===== src/rtl/commit_trace_fifo.sv =====
// commit_trace_fifo: captures retired instructions into a FWFT trace FIFO and
// tracks end-of-test (marker, overflow, idle timeout) for the harness.
module commit_trace_fifo #(
   parameter int XLEN    = 32,
   parameter int NRET    = 2,
   parameter int DEPTH   = 16,
   parameter int TIMEOUT = 1024
) (
   input  logic                       clk,
   input  logic                       reset,
   input  logic [NRET-1:0]            ret_valid,
   input  logic [NRET*XLEN-1:0]       ret_pc,
   input  logic [NRET*32-1:0]         ret_instr,
   input  logic [NRET*5-1:0]          ret_rd,
   input  logic [NRET*XLEN-1:0]       ret_rd_val,
   input  logic [NRET-1:0]            ret_wr,
   input  logic [XLEN-1:0]            v0_val,
   output logic                       out_valid,
   input  logic                       out_ready,
   output logic [XLEN-1:0]            out_pc,
   output logic [31:0]                out_instr,
   output logic [4:0]                 out_rd,
   output logic [XLEN-1:0]            out_rd_val,
   output logic                       out_wr,
   output logic [31:0]                out_seq,
   output logic [$clog2(DEPTH+1)-1:0] count,
   output logic [1:0]                 state,
   output logic                       overflow,
   output logic                       timeout,
   output logic                       pass
);
   localparam int AW = $clog2(DEPTH);
   localparam int CW = $clog2(DEPTH+1);
   localparam int IW = $clog2(TIMEOUT+1);

   typedef enum logic [1:0] {RUN, DRAIN, DONE, ERROR} state_e;

   state_e          state_q, state_d;
   logic [AW-1:0]   wptr_q, wptr_d, rptr_q, rptr_d;
   logic [CW-1:0]   count_q, count_d, n_valid, n_enq, free;
   logic [31:0]     seq_q, seq_d;
   logic [IW-1:0]   idle_q, idle_d;
   logic            overflow_q, overflow_d, timeout_q, timeout_d, pass_q, pass_d;
   logic [NRET-1:0] keep, wen;
   logic [CW-1:0]   wofs [NRET];
   logic [AW-1:0]   waddr [NRET];
   logic            marker, ovf, deq;

   logic [XLEN-1:0] pc_mem  [DEPTH];
   logic [31:0]     ins_mem [DEPTH];
   logic [4:0]      rd_mem  [DEPTH];
   logic [XLEN-1:0] val_mem [DEPTH];
   logic            wr_mem  [DEPTH];
   logic [31:0]     seq_mem [DEPTH];

   always_comb begin
      keep    = '0;
      marker  = 1'b0;
      n_valid = '0;
      // lanes younger than an end marker are discarded
      for (int i = 0; i < NRET; i++) begin
         wofs[i]  = n_valid;
         waddr[i] = wptr_q + AW'(n_valid);
         if (!marker && ret_valid[i]) begin
            keep[i] = 1'b1;
            n_valid = n_valid + CW'(1);
            if (ret_instr[i*32 +: 32] == 32'h0000_000C && v0_val == XLEN'('hA)) marker = 1'b1;
         end
      end
      free       = CW'(DEPTH) - count_q;
      ovf        = state_q == RUN && n_valid > free;
      wen        = (state_q == RUN && !ovf) ? keep : '0;
      n_enq      = (state_q == RUN && !ovf) ? n_valid : '0;
      deq        = count_q != '0 && out_ready;
      count_d    = count_q + n_enq - CW'(deq);
      wptr_d     = wptr_q + AW'(n_enq);
      rptr_d     = rptr_q + AW'(deq);
      seq_d      = seq_q + 32'(n_enq);
      idle_d     = idle_q;
      state_d    = state_q;
      overflow_d = overflow_q;
      timeout_d  = timeout_q;
      pass_d     = pass_q;
      if (state_q == RUN) begin
         idle_d = ret_valid == '0 ? idle_q + IW'(1) : '0;
         if (ovf) begin
            overflow_d = 1'b1;
            state_d    = ERROR;
         end else if (marker) begin
            state_d = DRAIN;
         end else if (idle_d == IW'(TIMEOUT)) begin
            timeout_d = 1'b1;
            state_d   = ERROR;
         end
      end else if (state_q == DRAIN && count_d == '0) begin
         state_d = DONE;
         pass_d  = 1'b1;
      end
   end

   always_ff @(posedge clk or negedge reset) begin
      if (!reset) begin
         state_q    <= RUN;
         wptr_q     <= '0;
         rptr_q     <= '0;
         count_q    <= '0;
         seq_q      <= '0;
         idle_q     <= '0;
         overflow_q <= 1'b0;
         timeout_q  <= 1'b0;
         pass_q     <= 1'b0;
      end else begin
         state_q    <= state_d;
         wptr_q     <= wptr_d;
         rptr_q     <= rptr_d;
         count_q    <= count_d;
         seq_q      <= seq_d;
         idle_q     <= idle_d;
         overflow_q <= overflow_d;
         timeout_q  <= timeout_d;
         pass_q     <= pass_d;
      end
   end

   always_ff @(posedge clk) begin
      for (int i = 0; i < NRET; i++) begin
         if (wen[i]) begin
            pc_mem[waddr[i]]  <= ret_pc[i*XLEN +: XLEN];
            ins_mem[waddr[i]] <= ret_instr[i*32 +: 32];
            rd_mem[waddr[i]]  <= ret_rd[i*5 +: 5];
            val_mem[waddr[i]] <= ret_rd_val[i*XLEN +: XLEN];
            wr_mem[waddr[i]]  <= ret_wr[i];
            seq_mem[waddr[i]] <= seq_q + 32'(wofs[i]);
         end
      end
   end

   assign out_valid  = count_q != '0;
   assign out_pc     = pc_mem[rptr_q];
   assign out_instr  = ins_mem[rptr_q];
   assign out_rd     = rd_mem[rptr_q];
   assign out_rd_val = val_mem[rptr_q];
   assign out_wr     = wr_mem[rptr_q];
   assign out_seq    = seq_mem[rptr_q];
   assign count      = count_q;
   assign state      = state_q;
   assign overflow   = overflow_q;
   assign timeout    = timeout_q;
   assign pass       = pass_q;
endmodule


===== config.mk =====
export PLATFORM = ihp-sg13g2
export DESIGN_NAME = commit_trace_fifo
export DESIGN_NICKNAME = d
export VERILOG_FILES = /design/src/rtl/commit_trace_fifo.sv
export SDC_FILE = /design/constraint.sdc
export NUM_CORES = 2
export LEC_CHECK = 0
export BUFFER_PORTS_ARGS = -buffer_cell sg13g2_buf_1
export CORE_UTILIZATION = 51
export DETAILED_ROUTE_END_ITERATION = 8
export PLACE_DENSITY = 0.7
export RECOVER_POWER = 100
export SETUP_SLACK_MARGIN = 0.3
export SLEW_MARGIN = 20
export SYNTH_ARGS = -nofsm -noshare
export SYNTH_HDL_FRONTEND = slang
export SYNTH_SLANG_ARGS = --single-unit

===== constraint.sdc =====
create_clock -name clk -period 2.35 [get_ports clk]
set_input_delay 0.235 -clock clk [delete_from_list [all_inputs] [get_ports clk]]
set_output_delay 0.235 -clock clk [all_outputs]
set_load 0.01 [all_outputs]

# ---- Word level (Yosys, flattened, before mapping)
# Memories as Yosys holds them, arrays and structs flattened.
# Cells that the tools add are included.
dict set report word_totals {
  output_inout_bits 145
  mem_count 6
  ram_bits 2144
  regBits 61
  elab_cells 73
}
dict set report op_classes {
  n_mux 20
  magnitude_cmp 1
  eq_ne 6
  n_bitwise 3
  n_reduce_logical 18
  n_addsub 10
}
# memory depth width rd rd_clocked_by_memory_dff wr line_no
set mem_list {}
lappend mem_list {ins_mem 16 32 1 0 2 50} ;# logic [31:0] ins_mem [DEPTH];
lappend mem_list {pc_mem 16 32 1 0 2 49} ;# logic [XLEN-1:0] pc_mem [DEPTH];
lappend mem_list {seq_mem 16 32 1 0 2 54} ;# logic [31:0] seq_mem [DEPTH];
lappend mem_list {val_mem 16 32 1 0 2 52} ;# logic [XLEN-1:0] val_mem [DEPTH];
lappend mem_list {rd_mem 16 5 1 0 2 51} ;# logic [4:0] rd_mem [DEPTH];
lappend mem_list {wr_mem 16 1 1 0 2 53} ;# logic wr_mem [DEPTH];
# cell count
set ops {}
lappend ops {{== test 32 x 4 -> 1 bit (second input constant)} 3}
lappend ops {{adder 32 x 1 -> 32 bit} 1}
lappend ops {{adder 32 x 5 -> 32 bit} 1}
lappend ops {{2-to-1 mux 2 bit} 7}
lappend ops {{adder 11 x 1 -> 11 bit (second input constant)} 1}
lappend ops {{== test 11 bit (second input constant)} 1}
lappend ops {{2-to-1 mux 1 bit} 11}
lappend ops {{2-to-1 mux 11 bit} 1}
lappend ops {{adder 4 x 1 -> 4 bit} 2}
lappend ops {{logical AND 1 bit} 7}
lappend ops {{AND reduction 2 bit} 3}
lappend ops {{adder 5 bit} 1}
lappend ops {{greater-than comparator 5 bit} 1}
lappend ops {{zero test 5 bit} 1}
lappend ops {{2-to-1 mux 5 bit} 1}
lappend ops {{nonzero test 5 bit} 1}
lappend ops {{subtractor 5 x 1 -> 5 bit} 1}
lappend ops {{subtractor 5 bit (first input constant)} 1}
lappend ops {{adder 4 bit} 1}
lappend ops {{zero test 2 bit} 2}
lappend ops {{inequality test 4 x 3 -> 1 bit (second input constant)} 1}
lappend ops {{AND reduction 4 bit} 1}
lappend ops {{inverter 1 bit} 3}
lappend ops {{adder 1 x 1 -> 2 bit (second input constant)} 1}
lappend ops {{3 further kinds} 4}

# ---- Depth between registers and ports, before layout
dict set report logic_depth {
  ltp_word 18
  mapped_depth 17
  mapped_depth_nobuf 9
}

# ---- Least setup slack after synthesis
# OpenSTA, ideal clock, no wires.
dict set report synth_timing {
  kind {input-to-reg}
  startpoint {in ret_instr[0]}
  endpoint {mem seq_mem[9][15]}
  arrival_time_ps 1860
  slack_ps 368
  stages 15
  n_path_buf 7
  cell_sequence {buf_16 -> nor4_2 -> nand4_1 -> nor4_2 -> a21o_2 -> buf_8 -> o21ai_1 -> buf_4 -> buf_16 -> a21oi_2 -> buf_4 -> buf_8 -> buf_8 -> mux2_1 -> mux2_1}
}
# element line_no
set synth_rtl {}
lappend synth_rtl {{start, declared} 13} ;# input logic [NRET*32-1:0] ret_instr,
lappend synth_rtl {{end, declared} 54}

==> results.yml <==
floorplan:
  die-area_um2: 474000
  die_w_um: 688.5
  io_pins: 386
  initial_core_util_pct: 51.31
  chipHeight_um: 688.5
  placeableCoreArea_um2: 424400
  num_tap_cells: 0
  fp-row-count: 172
pwr:
  power.ir.vdd_worst_v: 0.01643
  pwr_density_cell_nw_per_um2: 307.9
  power.sequential.fraction_pct: 54.9
  total_power_mw: 86.51
  static_leakage_nw: 11580
  combPwrFrac_pct: 1.9
  cell_internal_pwr_mw: 72.69
  net_switching_power_figure_mw: 13.81
  power_frac_clock_pct: 43.2
  switching_share_pct: 15.96
routing:
  detail_route.drc_violations: 0
  drt_first_pass_iters: 6
  drt.antenna.violating_nets: 0
  post_drt_wl_per_cell_um: 39.95
  drt-initial-drc-count: 9925
  dr_total_vias: 110500
  total_detailed_routing_wirelength_um: 646500
  routed_via_density: 6.828
timing:
  drv_fanout: 1
  timing.slew.headroom_pct: 80.71
  worstMarginPinSlew_ns: 0.4837
  final_hold_viol_count: 0
  clock.fmax_mhz: 399.7
  holdWs_ns: 0.1725
  layout_worst_path_cycle_share_pct: 106.5
  maxSlewViolCount: 0
  period_minus_slack_ns: 2.502
  rsz0062_at_grt: "true"
  setup_violations: 875
  setup_slack_ns: -0.1521
  timing.clock.skew_ns: 0.01405
placed_design:
  io_buf_count: 385
  hpwl_detailed_um: 486200
  placedCellCount: 15420
  gp_congestion: 0.5229
  detailed_place.area_um2: 252500
setup_path:
  startpoint_type: "input port"
  critPathMaxFanout: 8
  r2r-start: "count[3]"
  worst-setup-path-type: "in -> reg"
  crit_path_end_kind: "register"
  cp.required_ns: 2.69
  worstSetupStartpoint: "ret_instr[29]"
  worstPathArrival_ns: 2.84
finish:
  final_net_count: 16380
  fin_area_um2: 281000
  finish.utilization_pct: 66.21
  drive_gt1_share_pct: 13.60
  fin_cells: 16180
  area.growth.synth_to_final_pct: 29.03
  layout_common_cells: "dfrbpq_1, tiehi, a22oi_1, buf_1, o21ai_1"
  commonest_non_fill_non_tap_cell_in_the_layout: "dfrbpq_1"
global_route:
  grt_pass1_vias: 107000
  wire_length_of_the_first_global_routing_pass_um: 907400
  global_route.peak_usage_layer: "Metal2"
  grt_util_metal2_pct: 37.62
  globalRoutemetal4Util_pct: 1.630
  metal3_usage_pct: 28.18
  antenna_found_initial: 8
  grt_overflow: 0
  grt_util_all_layers_pct: 16.68
  pin_count_of_the_biggest_net_entering_global_routing: 17
clock_network:
  cts_tree: "done"
  cts_root_buf: "buf_16"
  path_clk_slew_ns: 0.02
  number_of_sinks_handled_by_clock_tree_synthesis: 2205
  worstSkewPairLatency_ns: 0.48
  clk_path_buf_depth: 4
  number_of_clock_buffers_inserted_by_tritoncts: 357
  cts_htree_levels: 6
yosys:
  synth_flop_cell: "dfrbpq_1"
  syn_avg_cell_area_um2: 18.40
  yosysTopAreaCellShare_pct: 49.62
  syn_inst: 11840
  synth.distinct_cells: 40
  synth-warning-count: 1
  ys_top_cells_by_area: "dfrbpq_1, mux4_1, a22oi_1"
  synth.yosys.seq_area_share_pct: 49.62
  synthesis.area_um2: 217800
  synth_seq_cells: 2205
  synth_largest_area_cell: "dfrbpq_1"
hold_path:
  holdCritPathClass: "in -> reg"
  holdCritStartpoint: "ret_instr[41]"
status:
  run_status: "finished, violations left"
  violations: "max-fanout violations, negative setup slack"
run:
  max_cap_violations: 0
cell usage after synthesis, types with 112 or more instances:
master / instances
a21o_1: 156
a21oi_1: 517
a221oi_1: 278
a22oi_1: 1677
and2_1: 112
buf_1: 725
buf_2: 372
buf_4: 305
buf_8: 240
dfrbpq_1: 2205
inv_1: 1376
mux4_1: 648
nand2_1: 772
nor2_1: 543
o21ai_1: 1511
power groups by stage:
| stage | combinational [mW] | clock [mW] | sequential (mW) |
|---|---|---|---|
| 2_1_floorplan | 0.860 | 0 | 47.8 |
| 3_3_place_gp | 1.29 | 0 | 47.8 |
| 3_5_place_dp | 1.30 | 0 | 47.8 |
| 4_1_cts | 1.50 | 37.0 | 47.5 |
| 5_1_grt | 1.79 | 38.4 | 47.5 |
| 6_report | 1.65 | 37.4 | 47.5 |
routing by layer:
layer	up-vias	wire [µm]
Metal1	51030	-
Metal2	52620	290400
Metal3	6615	298000
Metal4	216	55900
Metal5	-	2196
cells by family after synthesis:
| family | after synthesis | share of synthesized area [%] |
|---|---|---|
| AO/OA/AOI/OAI | 4153 | 19.66 |
| XOR/XNOR | 67 | 0.4467 |
| buffers and inverters | 3033 | 12.32 |
| flip-flops | 2205 | 49.62 |
| multiplexers | 726 | 11.99 |
| other | 1 | 0.003334 |
| AND/OR/NAND/NOR | 1652 | 5.957 |
worst max-delay path, cell delays in order:
cell and delay [ns]:
buf_1 0.07, nor4_1 0.20, nand2_2 0.24, buf_4 0.14, nor4_1 0.38, buf_8 0.18
buf_1 0.08, a21o_2 0.11, o21ai_1 0.10, buf_4 0.13, buf_1 0.08, a21oi_2 0.13
buf_1 0.12, buf_4 0.16, buf_2 0.18, buf_8 0.13, a22oi_1 0.08, o21ai_1 0.07
what timing repair did:
| item | 4_1_cts | 5_1_grt |
|---|---|---|
| setup buffers | 10 | 163 |
| cloned | 0 | 0 |
| pin swaps | 6 | 71 |
| resized for setup | 387 | 387 |
| hold endpoints to repair | 556 | 1 |
| setup endpoints to repair | 2167 | 2302 |
| hold buffers | 184 | 1 |
state kept, by name, indices dropped and copies added (netlist names):
register  flops
wptr_q        4
ins_mem     512
state         2
val_mem     512
idle_q       11
seq_mem     512
pc_mem      512
wr_mem       16
count         5
seq_q        32
pass          1
rptr_q        4
overflow      1
rd_mem       80
timeout       1
stage by stage:
stage	TNS, ns	setup slack [ns]
4_1_cts	0	0.05924
3_5_place_dp	-945.20	-0.8178
6_report	-29.38	-0.1521
5_1_grt	-5.916	-0.1011
3_3_place_gp	-982.26	-0.6279
2_1_floorplan	0	0.3683
final cells by class:
cell class,instances,area [µm²]
Antenna cell,3,16.33
Fill cell,18750,143400
Clock buffer,401,18190
Tie cell,2144,15560
Sequential cell,2205,108000
Clock inverter,2,12.70
Inverter,1378,7504
Multi-Input combinational cell,6598,83300
Timing Repair Buffer,3450,48370
worst paths after layout:
kind                       cells past startpoint            end  slack, ns
setup / recovery                              18   rd_mem[4][3]      -0.15
hold / removal                                 3  ins_mem[1][9]       0.17
setup reg to reg                              14  ins_mem[5][5]       0.09
hold reg to reg                                1        timeout       0.28
max in group asynchronous                      3      rptr_q[3]       1.48
min in group asynchronous                      1       seq_q[1]       0.31
No activity file was read; power rests on OpenSTA's default activity.
